The PDK used here is ASAP7 with modified .lib files: the timing, capacitance and power values were changed, while the .lef, .gds and wire RC files are unchanged. All results below are for the modified .lib, and differ from what the original PDK gives.

--- src/rtl/mem_1d_stream_reader_pkg.sv ---
// mem_1d_stream_reader_pkg: shared sizes and FSM encoding for the 1-D result memory and its reader
package mem_1d_stream_reader_pkg;
    localparam int PKG_DW       = 8;
    localparam int PKG_MEM_SIZE = 14;
    localparam int PKG_MEM_ADDR = 4;
    localparam int PKG_WW       = PKG_DW + 1;

    localparam logic [1:0] ST_IDLE  = 2'd0;
    localparam logic [1:0] ST_READ  = 2'd1;
    localparam logic [1:0] ST_DRAIN = 2'd2;
    localparam logic [1:0] ST_DONE  = 2'd3;

    typedef enum logic [1:0] {
        S_IDLE  = ST_IDLE,
        S_READ  = ST_READ,
        S_DRAIN = ST_DRAIN,
        S_DONE  = ST_DONE
    } state_t;
endpackage

--- src/rtl/mem_1d_argmax.sv ---
// mem_1d_argmax: running signed maximum and its index; ties keep the earliest index
module mem_1d_argmax
    import mem_1d_stream_reader_pkg::*;
#(
    parameter int W  = PKG_WW,
    parameter int AW = PKG_MEM_ADDR
) (
    input  logic                clk,
    input  logic                reset,
    input  logic                clear_i,
    input  logic                load_i,
    input  logic signed [W-1:0] value_i,
    input  logic [AW-1:0]       index_i,
    output logic signed [W-1:0] max_value_o,
    output logic [AW-1:0]       max_index_o
);
    logic                have_q, have_d;
    logic signed [W-1:0] val_q, val_d;
    logic [AW-1:0]       idx_q, idx_d;
    logic                take;

    // the first word after clear always wins, later ones only if strictly greater
    always_comb begin
        take   = load_i && (!have_q || value_i > val_q);
        have_d = clear_i ? 1'b0 : (have_q || load_i);
        val_d  = take ? value_i : val_q;
        idx_d  = take ? index_i : idx_q;
    end

    // tracker registers, cleared by reset only so results persist past done
    always_ff @(posedge clk) begin
        if (!reset) begin
            have_q <= 1'b0;
            val_q  <= '0;
            idx_q  <= '0;
        end else begin
            have_q <= have_d;
            val_q  <= val_d;
            idx_q  <= idx_d;
        end
    end

    assign max_value_o = val_q;
    assign max_index_o = idx_q;
endmodule

--- src/rtl/mem_1d_stream_reader.sv ---
// mem_1d_stream_reader: streams the 1-D memory in address order over valid/ready while tracking argmax
module mem_1d_stream_reader
    import mem_1d_stream_reader_pkg::*;
#(
    parameter int DW       = PKG_DW,
    parameter int MEM_SIZE = PKG_MEM_SIZE,
    parameter int MEM_ADDR = PKG_MEM_ADDR
) (
    input  logic                 clk,
    input  logic                 reset,
    input  logic                 start,
    output logic                 read_en,
    output logic [MEM_ADDR-1:0]  out_address,
    input  logic signed [DW:0]   mem_data,
    output logic signed [DW:0]   m_data,
    output logic                 m_valid,
    input  logic                 m_ready,
    output logic                 m_last,
    output logic                 busy,
    output logic                 done,
    output logic signed [DW:0]   max_value,
    output logic [MEM_ADDR-1:0]  max_index
);
    state_t               state_q, state_d;
    logic [MEM_ADDR-1:0]  addr_q, addr_d;
    logic signed [DW:0]   data_q, data_d;
    logic                 valid_q, valid_d;
    logic                 last_q, last_d;
    logic                 load, clear, last_addr;

    // next-state: the output register refills whenever it is empty or being consumed
    always_comb begin
        state_d   = state_q;
        addr_d    = addr_q;
        data_d    = data_q;
        valid_d   = valid_q;
        last_d    = last_q;
        clear     = (state_q == S_IDLE) && start;
        load      = (state_q == S_READ) && (!valid_q || m_ready);
        last_addr = addr_q == MEM_ADDR'(MEM_SIZE - 1);
        case (state_q)
            S_IDLE: begin
                if (start) begin
                    state_d = S_READ;
                    addr_d  = '0;
                end
            end
            S_READ: begin
                if (load) begin
                    data_d  = mem_data;
                    valid_d = 1'b1;
                    last_d  = last_addr;
                    addr_d  = addr_q + 1'b1;
                    if (last_addr) state_d = S_DRAIN;
                end
            end
            S_DRAIN: begin
                if (valid_q && m_ready) begin
                    valid_d = 1'b0;
                    last_d  = 1'b0;
                    state_d = S_DONE;
                end
            end
            S_DONE:  state_d = S_IDLE;
            default: state_d = S_IDLE;
        endcase
    end

    // state, address and output register
    always_ff @(posedge clk) begin
        if (!reset) begin
            state_q <= S_IDLE;
            addr_q  <= '0;
            data_q  <= '0;
            valid_q <= 1'b0;
            last_q  <= 1'b0;
        end else begin
            state_q <= state_d;
            addr_q  <= addr_d;
            data_q  <= data_d;
            valid_q <= valid_d;
            last_q  <= last_d;
        end
    end

    mem_1d_argmax #(.W(DW + 1), .AW(MEM_ADDR)) u_argmax (
        .clk         (clk),
        .reset       (reset),
        .clear_i     (clear),
        .load_i      (load),
        .value_i     (mem_data),
        .index_i     (addr_q),
        .max_value_o (max_value),
        .max_index_o (max_index)
    );

    assign read_en     = state_q == S_READ;
    assign out_address = read_en ? addr_q : '0;
    assign busy        = state_q != S_IDLE;
    assign done        = state_q == S_DONE;
    assign m_data      = data_q;
    assign m_valid     = valid_q;
    assign m_last      = last_q;
endmodule

--- config.mk ---
export PLATFORM = asap7
export DESIGN_NAME = mem_1d_stream_reader
export DESIGN_NICKNAME = d
export VERILOG_FILES = /design/src/rtl/mem_1d_stream_reader_pkg.sv /design/src/rtl/mem_1d_argmax.sv /design/src/rtl/mem_1d_stream_reader.sv
export SDC_FILE = /design/constraint.sdc
export NUM_CORES = 1
export LEC_CHECK = 0
export ABC_AREA = 1
export BUFFER_PORTS_ARGS = -buffer_cell BUFx2_ASAP7_75t_R
export CAP_MARGIN = 10
export CORE_ASPECT_RATIO = 2
export CORE_UTILIZATION = 35
export CORNER = WC
export CTS_CLUSTER_DIAMETER = 8
export DETAILED_ROUTE_END_ITERATION = 8
export PLACE_DENSITY = 0.64
export SYNTH_ARGS = -nofsm -noshare
export SYNTH_HDL_FRONTEND = slang
export SYNTH_SLANG_ARGS = --single-unit
export WC_NLDM_LIB_FILES = /design/modified/asap7sc7p5t_AO_RVT_SS_nldm_211120.lib /design/modified/asap7sc7p5t_INVBUF_RVT_SS_nldm_220122.lib /design/modified/asap7sc7p5t_OA_RVT_SS_nldm_211120.lib /design/modified/asap7sc7p5t_SIMPLE_RVT_SS_nldm_211120.lib /design/modified/asap7sc7p5t_SEQ_RVT_SS_nldm_220123.lib
--- constraint.sdc ---
# times in ps, capacitances in fF
create_clock -name clk -period 445 [get_ports clk]
set_clock_uncertainty 15 [all_clocks]
set_input_delay 22.25 -clock clk [delete_from_list [all_inputs] [get_ports clk]]
set_output_delay 22.25 -clock clk [all_outputs]
set_load 1 [all_outputs]
--- asap7_excerpts/config.mk ---
# Excerpt of asap7/config.mk
# A value set with ?= is a default, which the design's own settings replace.
export DONT_USE_CELLS          = *x1p*_ASAP7* *xp*_ASAP7*
export DONT_USE_CELLS          += SDF* ICG*
export MIN_ROUTING_LAYER       ?= M2
export MIN_CLK_ROUTING_LAYER   ?= M4
export MAX_ROUTING_LAYER       ?= M7
--- asap7_excerpts/tech.lef ---
# Excerpt of asap7/lef/asap7_tech_1x_201209.lef
LAYER M1
  TYPE ROUTING ;
  DIRECTION VERTICAL ;
  PITCH 0.036 ;
  WIDTH 0.018 ;
END M1
LAYER M2
  TYPE ROUTING ;
  DIRECTION HORIZONTAL ;
  WIDTH 0.018 ;
  PITCH 0.045 0.036 ;
END M2
LAYER M3
  TYPE ROUTING ;
  DIRECTION VERTICAL ;
  PITCH 0.036 ;
  WIDTH 0.018 ;
END M3
LAYER M4
  TYPE ROUTING ;
  DIRECTION HORIZONTAL ;
  PITCH 0.048 ;
  WIDTH 0.024 ;
END M4
LAYER M5
  TYPE ROUTING ;
  DIRECTION VERTICAL ;
  PITCH 0.048 ;
  WIDTH 0.024 ;
END M5
LAYER M6
  TYPE ROUTING ;
  DIRECTION HORIZONTAL ;
  PITCH 0.064 ;
  WIDTH 0.032 ;
END M6
LAYER M7
  TYPE ROUTING ;
  DIRECTION VERTICAL ;
  PITCH 0.064 ;
  WIDTH 0.032 ;
  TYPE ROUTING ;
  DIRECTION VERTICAL ;
END M7
# Excerpt of asap7/lef/asap7sc7p5t_28_R_1x_220121a.lef
SITE asap7sc7p5t
  CLASS CORE ;
  SIZE 0.054 BY 0.270 ;
END asap7sc7p5t
--- asap7_excerpts/setRC.tcl ---
# Excerpt of asap7/setRC.tcl
# Resistance in kohm and capacitance in fF, per um of wire. Final timing uses extracted values instead.
set_layer_rc -layer M2 -resistance 4.62311E-02 -capacitance 1.84542E-01
set_layer_rc -layer M3 -resistance 3.63251E-02 -capacitance 1.53955E-01
set_layer_rc -layer M4 -resistance 2.03083E-02 -capacitance 1.89434E-01
set_layer_rc -layer M5 -resistance 1.93005E-02 -capacitance 1.71593E-01
set_layer_rc -layer M6 -resistance 1.18619E-02 -capacitance 1.76146E-01
set_layer_rc -layer M7 -resistance 1.25311E-02 -capacitance 1.47030E-01
set_wire_rc -signal -resistance 3.23151E-02 -capacitance 1.73323E-01
set_wire_rc -clock -resistance 5.13971E-02 -capacitance 1.44549E-01
--- asap7_excerpts/modified/cells.lib ---
/* modified .lib (not the original values) */
/* Excerpt of the modified library that the flow read. It holds, for a selection of cell families,
   the type with the most total area after synthesis of the first run. It also covers part of the
   worst setup path after layout of the first run. Some of that path's arcs have their delay table,
   with only the index points near the path's slews and loads. Where several tables fit an arc's
   edges, the slowest sets its delay; tables that set no delay on this path are left out. The other
   tables are samples, cut to their first index points. Units and nominal conditions, the same in
   each file, are given once. Everything else is left out. */
/* /design/modified/asap7sc7p5t_AO_RVT_SS_nldm_211120.lib (modified) */
library (asap7sc7p5t_AO_RVT_SS_nldm_211120) {
  delay_model : table_lookup;
  capacitive_load_unit (1,ff);
  leakage_power_unit : "1pW";
  time_unit : "1ps";
  voltage_unit : "1V";
  nom_voltage : 0.63;
  lu_table_template (delay_template_7x7_x1) {
    variable_1 : input_net_transition;
    variable_2 : total_output_net_capacitance;
  }
  power_lut_template (power_template_7x7_x1) {
    variable_1 : input_transition_time;
    variable_2 : total_output_net_capacitance;
  }
  cell (AOI21x1_ASAP7_75t_R) {
    area : 0.11664;
    leakage_power () {
      value : 1899.21;
    }
    pin (Y) {
      direction : output;
      function : "(!A1 * !B) + (!A2 * !B)";
      max_capacitance : 23.04;
      timing () {
        related_pin : "A2";
        timing_sense : negative_unate;
        timing_type : combinational;
        cell_rise (delay_template_7x7_x1) {
          index_1 ("20, 40, 80, 160");
          index_2 ("0.72, 1.44, 2.88");
          values ( \
            "12.0461, 15.0041, 20.916", \
            "14.6189, 18.0462, 24.1399", \
            "18.1008, 22.3737, 29.7248", \
            "22.6756, 27.9814, 37.294" \
          );
        }
      }
      timing () {
        related_pin : "B";
        timing_sense : negative_unate;
        timing_type : combinational;
        when : "(A1 * !A2)";
        cell_rise (delay_template_7x7_x1) {
          index_1 ("20, 40, 80");
          index_2 ("2.88, 5.76, 11.52");
          values ( \
            "21.4441, 33.2134, 56.495", \
            "25.4631, 37.3152, 60.6999", \
            "32.7649, 45.5724, 68.935" \
          );
        }
      }
      internal_power () {
        related_pin : "B";
        when : "(!A1 * !A2)";
        rise_power (power_template_7x7_x1) {
          index_1 ("5, 10");
          index_2 ("0.36, 0.72");
          values ( \
            "0.216704, 0.219358", \
            "0.21297, 0.214377" \
          );
        }
      }
    }
    pin (A1) {
      direction : input;
      capacitance : 0.926505;
    }
    pin (A2) {
      direction : input;
      capacitance : 0.796817;
    }
    pin (B) {
      direction : input;
      capacitance : 0.959715;
    }
  }
}
/* /design/modified/asap7sc7p5t_INVBUF_RVT_SS_nldm_220122.lib (modified) */
library (asap7sc7p5t_INVBUF_RVT_SS_nldm_211120) {
  lu_table_template (delay_template_7x7_x1) {
    variable_1 : input_net_transition;
    variable_2 : total_output_net_capacitance;
  }
  cell (BUFx2_ASAP7_75t_R) {
    area : 0.0729;
    leakage_power () {
      value : 1867.04;
    }
    pin (Y) {
      direction : output;
      function : "A";
      max_capacitance : 92.16;
      timing () {
        related_pin : "A";
        timing_sense : positive_unate;
        timing_type : combinational;
        cell_rise (delay_template_7x7_x1) {
          index_1 ("5, 10");
          index_2 ("1.44, 2.88");
          values ( \
            "17.5731, 21.3875", \
            "18.939, 22.7704" \
          );
        }
      }
    }
    pin (A) {
      direction : input;
      capacitance : 0.53689;
    }
  }
  cell (INVx1_ASAP7_75t_R) {
    area : 0.04374;
    leakage_power () {
      value : 544.512;
    }
    pin (Y) {
      direction : output;
      function : "!A";
      max_capacitance : 46.08;
    }
    pin (A) {
      direction : input;
      capacitance : 0.607704;
    }
  }
  cell (INVx2_ASAP7_75t_R) {
    area : 0.05832;
    pin (Y) {
      direction : output;
      function : "!A";
      max_capacitance : 92.16;
      timing () {
        related_pin : "A";
        timing_sense : negative_unate;
        timing_type : combinational;
        cell_fall (delay_template_7x7_x1) {
          index_1 ("40, 80, 160");
          index_2 ("5.76, 11.52");
          values ( \
            "22.3722, 32.3257", \
            "30.7476, 43.1978", \
            "42.0783, 59.7453" \
          );
        }
      }
    }
    pin (A) {
      direction : input;
      capacitance : 1.16483;
    }
  }
  cell (INVx5_ASAP7_75t_R) {
    area : 0.10206;
    pin (Y) {
      direction : output;
      function : "!A";
      max_capacitance : 184.32;
      timing () {
        related_pin : "A";
        timing_sense : negative_unate;
        timing_type : combinational;
        cell_fall (delay_template_7x7_x1) {
          index_1 ("40, 80, 160");
          index_2 ("5.76, 11.52");
          values ( \
            "14.9564, 20.2907", \
            "20.1771, 27.7586", \
            "27.354, 37.9463" \
          );
        }
      }
    }
    pin (A) {
      direction : input;
      capacitance : 2.83268;
    }
  }
}
/* /design/modified/asap7sc7p5t_OA_RVT_SS_nldm_211120.lib (modified) */
library (asap7sc7p5t_OA_RVT_SS_nldm_211120) {
  lu_table_template (delay_template_7x7_x1) {
    variable_1 : input_net_transition;
    variable_2 : total_output_net_capacitance;
  }
  power_lut_template (power_template_7x7_x1) {
    variable_1 : input_transition_time;
    variable_2 : total_output_net_capacitance;
  }
  cell (OAI21x1_ASAP7_75t_R) {
    area : 0.11664;
    leakage_power () {
      value : 1909.21;
    }
    pin (Y) {
      direction : output;
      function : "(!A1 * !A2) + (!B)";
      max_capacitance : 46.08;
      timing () {
        related_pin : "A1";
        timing_sense : negative_unate;
        timing_type : combinational;
        cell_rise (delay_template_7x7_x1) {
          index_1 ("5, 10, 20");
          index_2 ("0.72, 1.44, 2.88");
          values ( \
            "10.7296, 14.0497, 20.5879", \
            "11.7313, 15.0356, 21.6208", \
            "13.8794, 17.192, 23.7893" \
          );
        }
      }
      internal_power () {
        related_pin : "B";
        when : "(!A1 * A2)";
        rise_power (power_template_7x7_x1) {
          index_1 ("5, 10");
          index_2 ("0.72, 1.44, 2.88");
          values ( \
            "0.354026, 0.358455, 0.362342", \
            "0.347733, 0.352153, 0.35842" \
          );
        }
      }
    }
    pin (A1) {
      direction : input;
      capacitance : 1.22361;
    }
    pin (A2) {
      direction : input;
      capacitance : 1.0405;
    }
    pin (B) {
      direction : input;
      capacitance : 1.3894;
    }
  }
}
/* /design/modified/asap7sc7p5t_SIMPLE_RVT_SS_nldm_211120.lib (modified) */
library (asap7sc7p5t_SIMPLE_RVT_SS_nldm_211120) {
  lu_table_template (delay_template_7x7_x1) {
    variable_1 : input_net_transition;
    variable_2 : total_output_net_capacitance;
  }
  cell (AND2x2_ASAP7_75t_R) {
    area : 0.08748;
    leakage_power () {
      value : 1761.6;
    }
    pin (Y) {
      direction : output;
      function : "(A * B)";
      max_capacitance : 92.16;
      timing () {
        related_pin : "A";
        timing_sense : positive_unate;
        timing_type : combinational;
        cell_rise (delay_template_7x7_x1) {
          index_1 ("5, 10, 20");
          index_2 ("1.44, 2.88");
          values ( \
            "23.2319, 27.8902", \
            "24.4026, 29.0586", \
            "26.5533, 31.1948" \
          );
        }
      }
    }
    pin (A) {
      direction : input;
      capacitance : 0.61307;
    }
    pin (B) {
      direction : input;
      capacitance : 0.671832;
    }
  }
  cell (NAND2x1_ASAP7_75t_R) {
    area : 0.08748;
    leakage_power () {
      value : 775.124;
    }
    pin (Y) {
      direction : output;
      function : "(!A) + (!B)";
      max_capacitance : 46.08;
      timing () {
        related_pin : "A";
        timing_sense : negative_unate;
        timing_type : combinational;
        cell_rise (delay_template_7x7_x1) {
          index_1 ("5, 10");
          index_2 ("0.72, 1.44");
          values ( \
            "12.077, 15.9064", \
            "13.4035, 17.2658" \
          );
        }
      }
    }
    pin (A) {
      direction : input;
      capacitance : 1.18387;
    }
    pin (B) {
      direction : input;
      capacitance : 1.18329;
    }
  }
  cell (NOR2x1_ASAP7_75t_R) {
    area : 0.08748;
    leakage_power () {
      value : 1190.23;
    }
    pin (Y) {
      direction : output;
      function : "(!A * !B)";
      max_capacitance : 46.08;
    }
    pin (A) {
      direction : input;
      capacitance : 1.13765;
    }
    pin (B) {
      direction : input;
      capacitance : 1.15634;
    }
  }
  cell (NOR2x2_ASAP7_75t_R) {
    area : 0.1458;
    pin (Y) {
      direction : output;
      function : "(!A * !B)";
      max_capacitance : 92.16;
      timing () {
        related_pin : "B";
        timing_sense : negative_unate;
        timing_type : combinational;
        cell_rise (delay_template_7x7_x1) {
          index_1 ("20, 40");
          index_2 ("1.44, 2.88, 5.76, 11.52, 23.04, 46.08");
          values ( \
            "14.0096, 18.0435, 25.8875, 41.389, 72.1281, 133.703", \
            "17.4239, 22.7445, 31.2017, 46.7636, 77.5357, 138.862" \
          );
        }
      }
    }
    pin (A) {
      direction : input;
      capacitance : 2.19026;
    }
    pin (B) {
      direction : input;
      capacitance : 2.33194;
    }
  }
  cell (OR3x1_ASAP7_75t_R) {
    area : 0.08748;
    leakage_power () {
      value : 1225.77;
    }
    pin (Y) {
      direction : output;
      function : "(A) + (B) + (C)";
      max_capacitance : 46.08;
      timing () {
        related_pin : "A";
        timing_sense : positive_unate;
        timing_type : combinational;
        cell_rise (delay_template_7x7_x1) {
          index_1 ("5, 10");
          index_2 ("0.72, 1.44, 2.88");
          values ( \
            "11.1655, 13.9941, 19.4143", \
            "12.1777, 15.0202, 20.4659" \
          );
        }
      }
    }
    pin (A) {
      direction : input;
      capacitance : 0.724916;
    }
    pin (B) {
      direction : input;
      capacitance : 0.674392;
    }
    pin (C) {
      direction : input;
      capacitance : 0.67508;
    }
  }
  cell (XNOR2x2_ASAP7_75t_R) {
    area : 0.16038;
    leakage_power () {
      value : 3279.96;
    }
    pin (Y) {
      direction : output;
      function : "(A * B) + (!A * !B)";
      max_capacitance : 92.16;
      timing () {
        related_pin : "A";
        timing_sense : positive_unate;
        timing_type : combinational;
        when : "B";
        cell_rise (delay_template_7x7_x1) {
          index_1 ("5, 10, 20");
          index_2 ("1.44, 2.88, 5.76");
          values ( \
            "23.5249, 27.8664, 35.3678", \
            "24.5012, 28.8443, 36.3464", \
            "26.4254, 30.7605, 38.265" \
          );
        }
      }
    }
    pin (A) {
      direction : input;
      capacitance : 0.893169;
    }
    pin (B) {
      direction : input;
      capacitance : 0.850203;
    }
  }
}
/* /design/modified/asap7sc7p5t_SEQ_RVT_SS_nldm_220123.lib (modified) */
library (asap7sc7p5t_SEQ_RVT_SS_nldm_220123) {
  lu_table_template (delay_template_7x7) {
    variable_1 : input_net_transition;
    variable_2 : total_output_net_capacitance;
  }
  power_lut_template (passive_power_template_7x1) {
    variable_1 : input_transition_time;
  }
  cell (DFFHQNx1_ASAP7_75t_R) {
    area : 0.2916;
    leakage_power () {
      value : 3494.55;
    }
    pin (QN) {
      direction : output;
      function : "IQN";
      max_capacitance : 46.08;
      timing () {
        related_pin : "CLK";
        timing_sense : non_unate;
        timing_type : rising_edge;
        cell_rise (delay_template_7x7) {
          index_1 ("20, 40");
          index_2 ("5.76, 11.52");
          values ( \
            "90.2, 119.835", \
            "95.4993, 125.139" \
          );
        }
      }
    }
    pin (CLK) {
      direction : input;
      capacitance : 0.504701;
      internal_power () {
        when : "(!D * !QN)";
        fall_power (passive_power_template_7x1) {
          index_1 ("5, 10, 20");
          values ( \
            "0.43325, 0.431231, 0.427298" \
          );
        }
      }
    }
    pin (D) {
      direction : input;
      capacitance : 0.59294;
    }
    ff (IQN,IQNN) {
      clocked_on : "CLK";
      next_state : "!D";
    }
  }
}
(results with the modified .lib)
# Word level (Yosys, flattened, before mapping)
# Index checks and enable logic that the tools add are counted.
[totals]
out_inout_bits = 31
word_cells = 51
regBits = 31
romBits = 0
mem_bits_rw = 0
latch_bits = 0
mem_count = 0
in_bits = 13
[classes]
n_eq_ne = 8
n_div = 0
multipliers = 0
shift = 0
muxes = 14
n_reduce_logical = 18
add_sub_neg = 1
bitwise_logic = 1
order_cmp = 1
[op_table]
columns = ["operator", "n"]
rows = [
  ["4-bit 2-to-1 mux", 3],
  ["9-bit > comparator", 1],
  ["2-bit 2-to-1 mux", 4],
  ["2-bit case mux with 4 select lines", 1],
  ["4-bit case mux with 2 select lines", 1],
  ["3-bit AND reduction", 2],
  ["2-bit nonzero test", 3],
  ["4-bit by 1-bit adder with 4-bit output (second input constant)", 1],
  ["2-bit == test (second input constant)", 2],
  ["4-bit == test (second input constant)", 1],
  ["1-bit logical AND", 4],
  ["2-bit by 1-bit inequality test with 1-bit output (second input constant)", 2],
  ["2-bit inequality test (second input constant)", 2],
  ["1-bit case mux with 2 select lines", 2],
  ["4-bit AND reduction", 1],
  ["1-bit logical OR", 3],
  ["1-bit 2-to-1 mux", 3],
  ["2-bit by 1-bit == test with 1-bit output (second input constant)", 1],
  ["1-bit zero test", 2],
  ["2-bit zero test", 1],
  ["2-bit AND reduction", 1],
  ["2-bit OR reduction", 1],
  ["1-bit NOT", 1],
]

# Depth between registers and ports, before layout
# Gate-level depths: netlist of the first run.
[logic_depth]
ltp_word = 5
depth_mapped = 10
depth_no_buf = 10

# Cells and area by module
# Synthesis of the first run repeated with hierarchy kept, for this count alone.
[hier_totals]
cells_unflattened = 255
area_unflattened_um2 = 30.691
[by_module_without_submodules]
columns = ["mod", "seq_area_each_um2", "cells_each", "area_per_inst_um2", "instances"]
rows = [
  ["mem_1d_argmax", 4.082, 141, 16.096, 1],
  ["mem_1d_stream_reader", 4.957, 114, 14.595, 1],
]

# Least setup slack after synthesis of the first run
# Ideal clock, no wire load.
[synth_path]
kind = "flip-flop to flip-flop"
start = "register u_argmax.val_q[4] (netlist: u_argmax.max_value_o[4])"
end = "register u_argmax.val_q[4] (netlist: u_argmax.max_value_o[4])"
path_stages_with_launch = 10
setup_ps = 22.7
slack_ps = 132.2
synth_period_minus_slack_ps = 312.8
n_path_buf = 0
required_time_ps = 407.3
t_arrival_ps = 275.0
path_cell_list = "DFFHQNx1 XNOR2x2 OR2x2 NOR2x1 AOI21x1 INVx1 OAI21x1 AOI21x1 INVx2 AOI21x1"
[synth_between]
elab_chain_len = 3
[synth_lines]
columns = ["item", "line_no", "rtl"]
rows = [
  ["start: declaration", "mem_1d_argmax.sv:18", "logic signed [W-1:0] val_q, val_d;"],
  ["start signal: assignment", "mem_1d_argmax.sv:38", "val_q <= val_d;"],
  ["9-bit > comparator", "mem_1d_argmax.sv:24", "take = load_i && (!have_q || value_i > val_q);"],
  ["1-bit logical OR", "mem_1d_argmax.sv:24", ""],
  ["1-bit logical AND", "mem_1d_argmax.sv:24", ""],
]
# No other way between the ends.
# A chain may end at the register's enable or synchronous reset.

# Worst setup path in the final report of the first run
[layout_path]
start = "register state_q[1]"
end = "register u_argmax.val_q[8] (netlist: u_argmax.max_value_o[8])"
[layout_between]
elab_chain_len = 3
[layout_lines]
columns = ["item", "line_no", "rtl"]
rows = [
  ["start: declaration", "mem_1d_stream_reader.sv:24", "state_t state_q, state_d;"],
  ["start signal: assignment", "mem_1d_stream_reader.sv:78", "state_q <= state_d;"],
  ["2-bit by 1-bit == test with 1-bit output", "mem_1d_stream_reader.sv:39", "load = (state_q == S_READ) && (!valid_q || m_ready);"],
  ["1-bit logical AND", "mem_1d_stream_reader.sv:39", ""],
  ["1-bit logical AND", "mem_1d_argmax.sv:24", ""],
]
# No other way between the ends.

# The excerpt's cells in the synthesized netlist of the first run
[synth_cell_usage]
columns = ["lib_cell", "n", "area_um2"]
rows = [
  ["DFFHQNx1", 31, 9.040],
  ["AOI21x1", 20, 2.333],
  ["OAI21x1", 16, 1.866],
  ["INVx1", 40, 1.750],
  ["OR3x1", 12, 1.050],
  ["XNOR2x2", 6, 0.962],
  ["NAND2x1", 9, 0.787],
  ["NOR2x1", 9, 0.787],
  ["AND2x2", 8, 0.700],
  ["BUFx2", 5, 0.364],
  ["NOR2x2", 2, 0.292],
  ["INVx2", 2, 0.117],
  ["INVx5", 1, 0.102],
  ["types not in the excerpt (18)", 54, 6.124],
  ["all cells", 215, 26.273],
]

# Cell delays on the worst setup path of the routed design of the first run
# Extracted parasitics: loads include the wires, and delays are computed at the effective capacitance, not at the whole load.
[layout_launch]
kind = "flip-flop to flip-flop"
launch_clock_arrival_ps = 54.9
[layout_path_arcs]
columns = ["lib_cell", "pins", "edges", "wire_delay_in_ps", "in_slew_ps", "fanout", "output_load_fF", "cell_delay_ps"]
rows = [
  ["DFFHQNx1", "CLK to QN", "rise to rise", 0.0, 22.4, 8, 9.81, 111.2],
  ["INVx6", "A to Y", "rise to fall", 1.1, 124.0, 5, 5.64, 21.8],
  ["NOR2x2", "B to Y", "fall to rise", 0.5, 25.4, 3, 4.41, 23.4],
  ["INVx5", "A to Y", "rise to fall", 0.5, 42.4, 10, 10.22, 19.0],
  ["NOR2x2", "B to Y", "fall to rise", 0.6, 23.5, 14, 12.50, 44.0],
  ["INVx4", "A to Y", "rise to fall", 2.3, 91.1, 9, 10.68, 30.3],
  ["AOI21x1", "B to Y", "fall to rise", 0.5, 37.6, 5, 6.21, 38.3],
  ["INVx2", "A to Y", "rise to fall", 0.3, 65.1, 9, 8.55, 32.7],
  ["AOI21x1", "A2 to Y", "fall to rise", 0.2, 41.4, 1, 0.74, 14.8],
]
[layout_path_end]
t_arrival_ps = 396.5
required_time_ps = 469.9
slack_ps = 73.4

(results with the modified .lib)
==> results of run 1 <==
routing by layer:
metal  vias to the layer above  wire length, um  GRT usage (%)
M1                         772                -              -
M2                         965              205           12.4
M3                          77              250           11.2
M4                          13               43           2.70
M5                           0                8           1.21
M6                           0                0              0
M7                           -                0              0
through the flow:
stage / setup WS, ps / hold slack [ps] / util [%] / instances / instance area [sq um]
final: 73.4 / 5.49 / 43.5 / 348 / 32.0
after detailed placement: 71.4 / 50.0 / 42.4 / 340 / 31.2
after global placement: 79.7 / 49.6 / 42.4 / 340 / 31.2
after global routing: 57.0 / 6.84 / 43.5 / 348 / 32.0
after floorplan: 132 / 40.3 / - / 215 / 26.3
after CTS: 71.6 / 5.18 / 43.5 / 348 / 32.0
cell usage after synthesis:
| cell type | number |
|---|---|
| AND3x1 | 8 |
| OA211x2 | 11 |
| AND2x2 | 8 |
| AOI211x1 | 1 |
| OR3x1 | 12 |
| INVx2 | 2 |
| XNOR2x1 | 3 |
| OAI21x1 | 16 |
| DFFHQNx1 | 31 |
| BUFx3 | 1 |
| BUFx12f | 1 |
| BUFx2 | 5 |
| AND2x4 | 1 |
| NOR3x1 | 1 |
| XNOR2x2 | 6 |
| XOR2x2 | 1 |
| AO21x1 | 8 |
| BUFx6f | 1 |
| AND3x2 | 1 |
| INVx4 | 1 |
| INVx1 | 40 |
| NOR2x2 | 2 |
| OR4x1 | 1 |
| OR2x2 | 6 |
| AOI22x1 | 3 |
| OA21x2 | 4 |
| INVx6 | 1 |
| AOI21x1 | 20 |
| INVx5 | 1 |
| NAND2x1 | 9 |
| NOR2x1 | 9 |
worst max-delay path by stage:
stage                                  startpoint                 endpoint  slack [ps]  cells past startpoint
after floorplan           u_argmax.max_value_o[4]  u_argmax.max_value_o[4]         132                      9
after global placement                 state_q[1]  u_argmax.max_value_o[1]          80                      8
after detailed placement               state_q[1]  u_argmax.max_value_o[5]          71                      8
after CTS                              state_q[1]  u_argmax.max_value_o[5]          72                      8
after global routing                   state_q[1]  u_argmax.max_value_o[6]          57                      8
final                                  state_q[1]  u_argmax.max_value_o[8]          73                      8
power groups by stage:
stage | sequential (mW) | combinational [mW] | clock [mW]
finish | 0.114 | 0.156 | 0.0470
global route | 0.116 | 0.164 | 0.0494
CTS | 0.114 | 0.157 | 0.0474
detailed placement | 0.117 | 0.157 | 0
global placement | 0.116 | 0.155 | 0
floorplan | 0.110 | 0.137 | 0
registers in the layout, summed over array words and instances, names as in the netlist:
signal and cells:
state_q 2, u_argmax.max_index_o 4, addr_q 4, u_argmax.max_value_o 9, u_argmax.have_q 1, m_valid 1, m_last 1, m_data 9
kinds of logic after synthesis:
kind of cell	share of synthesized area [%]
xor+xnor	6.27
simple gates	20.4
flops	34.4
compound gates	27.4
buf+inv	11.5
critical path: cells and delay by family (launching register included):
kind / cells / cell delay [ps]
buf+inv: 4 / 104
simple gates: 2 / 67
flops: 1 / 111
compound gates: 2 / 53
area by class of cell:
type | instances | area (sq um) | share of cell area, %
Multi-Input combinational cell | 131 | 14.2 | 44.4
Sequential cell | 31 | 9.04 | 28.3
Timing Repair Buffer | 43 | 3.13 | 9.80
Tap cell | 90 | 2.62 | 8.20
Inverter | 45 | 2.17 | 6.79
Clock buffer | 8 | 0.816 | 2.55
==> results_dict.tcl, run 1 <==
set metrics [dict create \
    outcome "complete, no violations" \
    io_pins 44 \
    fill_cells 392 \
    yosysTopAreaCellShare_pct 34.4 \
    syn2layout_area_growth_pct 21.8 \
    cap_viol_max_count 0 \
    synth.top_cells.by_area "DFFHQNx1 34%, AOI21x1 8.9%, OAI21x1 7.1%" \
    synth_nets 228 \
    hold_class "primary input to register" \
    globalplace.congestion 0.515 \
    power.internal_uw 190 \
    grt_pass1_wl_um 850 \
    arrival_ps 397 \
    p_sw_uw 127 \
    r2r_end "u_argmax.max_value_o[8]" \
    synth_seq_cells 31 \
    min-delay-start "mem_data[3]" \
    place_hpwl_um 405 \
    viasPerCell 5.25 \
    finalHoldViolCount 0 \
    worst_pin_slew_ps 152 \
    synth_area_per_cell_sq_um 0.122 \
    wl_um 508 \
    root_buffer "BUFx4" \
    cp.required_ps 470 \
    power_frac_clock_pct 14.8 \
    grt_usage_pct 5.63 \
    worstSetupEndpointType "register" \
    power_frac_comb_pct 49.1 \
    nNetsFinal 270 \
    core_area_sq_um 73.5 \
    syn_inst 215 \
    synth_cell_types 31 \
    synth_top_cell_by_area "DFFHQNx1" \
    grt_overflow 0 \
    die_h_um 14.3 \
    whs_path_depth 4 \
    cts_buffers 5 \
    via_count 1827 \
    clk_pin_slew_worst_paths_ps 23 \
    maxSlewViolCount 0 \
    r2r-start "state_q[1]" \
    drc 0 \
    fin_tns_setup_ps 0 \
    slowest_stage "DFFHQNx1" \
    postCtsSetupBuffers 0 \
    startpoint_type "register" \
    drt_iter0_markers 62 \
    syn-cell-area_sq_um 26.3 \
    dieWidth_um 8.13 \
    layout_commonest_cell "BUFx2" \
    die-area_sq_um 116 \
    avgRoutedWirePerCell_um 1.46 \
    power_density_nw_per_um2 9900 \
    seq_area_frac_synth_pct 34.4 \
    cts.sinks 31 \
    ys_warn_count 1 \
    tritoncts "done" \
    power.total_uw 317 \
    fin_crit_sh_pct 83.5 \
    whs_endpoint "u_argmax.max_value_o[3]" \
    setup_viol 0 \
    leakage_nw 369 \
    start_util_pct 35.8 \
    period_needed_ps 372 \
    final_cell_mix "44 x BUFx2, 40 x INVx1, 31 x DFFHQNx1" \
    clock_path_buffers 2 \
    grt_pass1_vias 1844 \
    p_sw_share_pct 39.9 \
    postCtsHoldBufs 0 \
    num_antenna_cells 0 \
    max-slew-margin-rel_pct 52.5 \
    cts_max_level 2 \
    post_cts_resized 0 \
    num_rows 45 \
    slowest_delay_ps 111 \
    ir_worst_vdd_v 0.00196 \
    path_class "register to register" \
    grt_max_degree 27 \
    rsz0062_at_grt "false" \
    rrSetupSlack_ps 73 \
    numPortBuffers 43 \
    fmax_mhz 2690 \
    drive_gt1_share_pct 37.2 \
    worstRegToRegCells 8 \
    final_antenna_net_count 0 \
    path_cells "INVx6, NOR2x2, INVx5, NOR2x2, INVx4, AOI21x1, INVx2, AOI21x1" \
    crit_fanout 14 \
    drt-pass1-iter-count 2 \
    p_seq_share_pct 36.0 \
    clkLatencyLatePin_ps 56 \
]
Note: power is estimated with default switching activity, not from simulation.
==> inputs of run 2 (changes only) <==
--- a/config.mk
+++ b/config.mk
@@ -13,7 +13,7 @@
 export CORNER = WC
 export CTS_CLUSTER_DIAMETER = 8
 export DETAILED_ROUTE_END_ITERATION = 8
-export PLACE_DENSITY = 0.64
+export PLACE_DENSITY = 0.66
 export SYNTH_ARGS = -nofsm -noshare
 export SYNTH_HDL_FRONTEND = slang
 export SYNTH_SLANG_ARGS = --single-unit
==> constraint.sdc (replaced) <==
# times in ps, capacitances in fF
create_clock -name clk -period 300 [get_ports clk]
set_clock_uncertainty 15 [all_clocks]
set_input_delay 15 -clock clk [delete_from_list [all_inputs] [get_ports clk]]
set_output_delay 15 -clock clk [all_outputs]
set_load 1 [all_outputs]
(results with the modified .lib)
==> results_dict.tcl, run 2 (synthesis results as in run 1) <==
set metrics [dict create \
    stdcell_count 379 \
    path_cells "XNOR2x1, OR2x2, OR3x1, AOI21x1, OAI21x1, AOI21x1, BUFx6f, NAND2x1, AOI21x1" \
    drc 0 \
    r2r-start "u_argmax.max_value_o[7]" \
    worstRegToRegCells 9 \
    die-area_sq_um 116 \
    rsz0062_at_grt "false" \
    fin_ws_ps 9.31 \
    clock_path_buffers 2 \
    final_antenna_net_count 0 \
    worstSetupEndpointType "register" \
    wl_um 512 \
    layout_commonest_cell "BUFx2" \
    cp.required_ps 326 \
    num_rows 45 \
    final_cell_area_sq_um 34.4 \
    drt-pass1-iter-count 2 \
    tritoncts "done" \
    multi_input_area_sq_um 14.2 \
    clkLatencyLatePin_ps 56 \
    crit_fanout 4 \
    cp.depth 9 \
    grt_usage_pct 5.73 \
    setup_viol 0 \
    viasPerCell 5.29 \
    dieWidth_um 8.13 \
    fmax_mhz 3440 \
    place_hpwl_um 406 \
    cap_viol_max_count 0 \
    ir_worst_vdd_v 0.00336 \
    globalplace.congestion 0.509 \
    max-slew-margin-rel_pct 71.5 \
    crit_end "u_argmax.max_index_o[0]" \
    start_util_pct 35.8 \
    num_antenna_cells 0 \
    r2r_end "u_argmax.max_index_o[0]" \
    startpoint_type "register" \
    power_density_nw_per_um2 14400 \
    outcome "complete, no violations" \
    path_class "register to register" \
    crit_start "u_argmax.max_value_o[7]" \
    placed_cells 359 \
    period_needed_ps 291 \
    power.total_uw 497 \
    grt_pass1_vias 2001 \
    nNetsFinal 301 \
    hold_ws_ps 5.78 \
    rrSetupSlack_ps 9 \
    fin_tns_setup_ps 0 \
    final-seq-area_sq_um 9.04 \
    drive_gt1_share_pct 43.9 \
    avgRoutedWirePerCell_um 1.35 \
    die_h_um 14.3 \
    drt_iter0_markers 22 \
    io_pins 44 \
    fin_crit_sh_pct 96.9 \
    numPortBuffers 43 \
    leakage_nw 415 \
    clk_pin_slew_worst_paths_ps 25 \
    maxSlewViolCount 0 \
    final_cell_mix "69 x BUFx2, 40 x INVx1, 31 x DFFHQNx1" \
    root_buffer "BUFx4" \
    cpMostUsedCell "AOI21x1" \
    cp_top_family "flip-flops" \
    slowest_delay_ps 76 \
    syn2layout_area_growth_pct 31.0 \
    post-place-ws_ps 5.33 \
    via_count 2004 \
    cts_max_level 2 \
    grt_max_degree 18 \
    cts_buffers 5 \
    fin_util_pct 46.8 \
    core_area_sq_um 73.5 \
    worst_pin_slew_ps 91.1 \
    grt_pass1_wl_um 866 \
    finalHoldViolCount 0 \
    hold_class "primary input to register" \
    cts.sinks 31 \
    grt_overflow 0 \
    dpl_cell_area_sq_um 32.7 \
    fill_cells 371 \
    cp_num_buf_inv 1 \
    slowest_stage "DFFHQNx1" \
    arrival_ps 317 \
]
[run 2: routing by layer]
metal | vias to the layer above | routed length (um) | global-route usage, %
M1 | 834 | - | -
M2 | 1050 | 197 | 12.0
M3 | 100 | 257 | 11.8
M5 | 0 | 13 | 1.71
M7 | - | 0 | 0
M6 | 0 | 0 | 0
M4 | 20 | 44 | 2.31
[run 2: worst min path at each step]
stage / from / endpoint / cells past startpoint
after floorplan: mem_data[0] / u_argmax.max_value_o[0] / 3
after global placement: u_argmax.max_value_o[0] / u_argmax.max_value_o[0] / 1
after detailed placement: u_argmax.max_value_o[0] / u_argmax.max_value_o[0] / 1
after CTS: reset / u_argmax.max_value_o[1] / 4
after global routing: reset / u_argmax.max_value_o[1] / 4
final: reset / u_argmax.max_value_o[2] / 4
[run 2: worst reg2reg max path: cells and delay by family (launching register included)]
kind	cells	stage delay [ps]
compound gates	4	58
xor+xnor	1	33
buf+inv	1	25
flops	1	76
simple gates	3	69
[run 2: final cells by class]
type	count	area share, %
clock inverter	2	0.466
clock buffer	6	1.82
tap	90	7.62
sequential	31	26.3
timing repair buffer	74	16.2
multi-input combinational	131	41.3
inverter	45	6.35
[run 2: power by group]
group	internal [mW]	total (mW)	switching [mW]
Combinational	0.128	0.271	0.143
Clock	0.0302	0.0689	0.0387
Sequential	0.139	0.156	0.0170
[run 2: repair_timing]
| item | in CTS | in global routing |
|---|---|---|
| setup buffers | 0 | 2 |
| resized for setup | 0 | 1 |
| endpoints found under the setup margin | 0 | 9 |
| hold buffers | 10 | 0 |
| hold endpoints to repair | 10 | 0 |
==> inputs of run 3 (changes only) <==
--- a/config.mk
+++ b/config.mk
@@ -9,11 +9,10 @@
 export BUFFER_PORTS_ARGS = -buffer_cell BUFx2_ASAP7_75t_R
 export CAP_MARGIN = 10
 export CORE_ASPECT_RATIO = 2
-export CORE_UTILIZATION = 35
+export CORE_UTILIZATION = 32
 export CORNER = WC
-export CTS_CLUSTER_DIAMETER = 8
 export DETAILED_ROUTE_END_ITERATION = 8
-export PLACE_DENSITY = 0.66
+export PLACE_DENSITY = 0.62
 export SYNTH_ARGS = -nofsm -noshare
 export SYNTH_HDL_FRONTEND = slang
 export SYNTH_SLANG_ARGS = --single-unit
(results with the modified .lib)
==> results_dict.tcl, run 3 (synthesis results as in run 1) <==
set metrics [dict create \
    outcome "complete, no violations" \
    drt-pass1-iter-count 2 \
    dieWidth_um 8.41 \
    rsz0062_at_grt "true" \
    grt_usage_pct 5.70 \
    grt_overflow 0 \
    final_cell_area_sq_um 34.2 \
    crit_start "u_argmax.max_value_o[8]" \
    hold_class "primary input to register" \
    num_antenna_cells 0 \
    startpoint_type "register" \
    r2r_end "u_argmax.max_index_o[0]" \
    grt_pass1_wl_um 853 \
    fin_crit_sh_pct 96.4 \
    rrSetupSlack_ps 11 \
    wl_um 541 \
    crit_fanout 4 \
    cts_buffers 5 \
    globalplace.congestion 0.525 \
    numPortBuffers 43 \
    min-delay-start "mem_data[4]" \
    finalHoldViolCount 0 \
    tritoncts "done" \
    power.total_uw 490 \
    drc 0 \
    core_area_sq_um 80.9 \
    worst_pin_slew_ps 108 \
    clk_pin_slew_worst_paths_ps 22 \
    setup_viol 0 \
    arrival_ps 315 \
    fill_cells 455 \
    start_util_pct 32.5 \
    avgRoutedWirePerCell_um 1.43 \
    power_density_nw_per_um2 14300 \
    fmax_mhz 3460 \
    root_buffer "BUFx4" \
    period_needed_ps 289 \
    cts.sinks 31 \
    worstRegToRegCells 10 \
    final_cell_mix "67 x BUFx2, 40 x INVx1, 31 x DFFHQNx1" \
    final_antenna_net_count 0 \
    dpl_cell_area_sq_um 32.8 \
    r2r-start "u_argmax.max_value_o[8]" \
    max-slew-margin-rel_pct 66.2 \
    io_pins 44 \
    place_hpwl_um 461 \
    drt_iter0_markers 21 \
    syn2layout_area_growth_pct 30.1 \
    die_h_um 14.8 \
    via_count 1985 \
    fin_tns_setup_ps 0 \
    drive_gt1_share_pct 43.0 \
    cts_max_level 2 \
    nNetsFinal 296 \
    ir_worst_vdd_v 0.00232 \
    cap_viol_max_count 0 \
    leakage_nw 413 \
    grt_max_degree 21 \
    stdcell_count 378 \
    die-area_sq_um 125 \
    clock_path_buffers 2 \
    clkLatencyLatePin_ps 56 \
    worstSetupEndpointType "register" \
    grt_pass1_vias 1985 \
    num_rows 47 \
    placed_cells 361 \
    crit_end "u_argmax.max_index_o[0]" \
    path_class "register to register" \
    layout_commonest_cell "BUFx2" \
    maxSlewViolCount 0 \
    cp.required_ps 326 \
    viasPerCell 5.25 \
]
==> run 3: cell count changes in the layout (fill, tap and decap cells not counted), sizes merged <==
cell,previous run,this run
INV,47,46
BUF,80,76
==> run 3: power by group <==
part / switching (mW) / internal, mW
combinational: 0.143 / 0.126
clock: 0.0352 / 0.0290
sequential: 0.0167 / 0.140
total: 0.195 / 0.295
==> run 3: worst min-delay path by stage <==
stage | endpoint | slack, ps | cells after the start
after global routing | u_argmax.max_value_o[8] | 0.4 | 4
after global placement | u_argmax.max_value_o[0] | 48 | 1
after detailed placement | u_argmax.max_value_o[0] | 48 | 1
after floorplan | u_argmax.max_value_o[0] | 33 | 3
final | u_argmax.max_value_o[4] | 2 | 4
after CTS | u_argmax.max_value_o[4] | 0.1 | 4
==> run 3: through the flow <==
step           util (%)  hold WS, ps  setup WS [ps]
2_1_floorplan         -         33.1          -8.41
4_1_cts            42.2        0.132           6.08
3_3_place_gp       40.6         47.7           5.61
3_5_place_dp       40.6         47.9           4.77
6_report           42.3         1.58           10.8
5_1_grt            42.3        0.392         -0.632
==> run 3: area by class of cell <==
class	count	area, sq um	share of cell area [%]
clock inverter	1	0.0729	0.213
clock buffer	7	0.656	1.92
timing repair buffer	69	5.29	15.5
tap	94	2.74	8.02
sequential	31	9.04	26.4
multi-input combinational	131	14.2	41.5
inverter	45	2.19	6.40
==> run 3: layer usage <==
metal | track usage [%] | vias to the layer above | wire [um]
M1 | - | 825 | -
M2 | 8.50 | 1036 | 165
M3 | 13.9 | 86 | 313
M4 | 1.98 | 38 | 32
M5 | 2.88 | 0 | 31
M6 | 0 | 0 | 0
M7 | 0 | - | 0
==> run 3: repair_timing <==
| item | in CTS | in global routing |
|---|---|---|
| setup endpoints to repair | 0 | 12 |
| hold buffers | 8 | 0 |
| endpoints found under the hold margin | 8 | 0 |
| setup buffers | 0 | 1 |
| gates resized for setup | 0 | 0 |
==> run 3: critical path: stages (launching register included) <==
cell      delay (ps)
DFFHQNx1          78
XNOR2x1           39
OR2x2             24
AOI211x1          13
AOI21x1           14
INVx1             12
OAI21x1           10
AOI21x1           20
BUFx6f            24
NAND2x1           11
AOI21x1           11
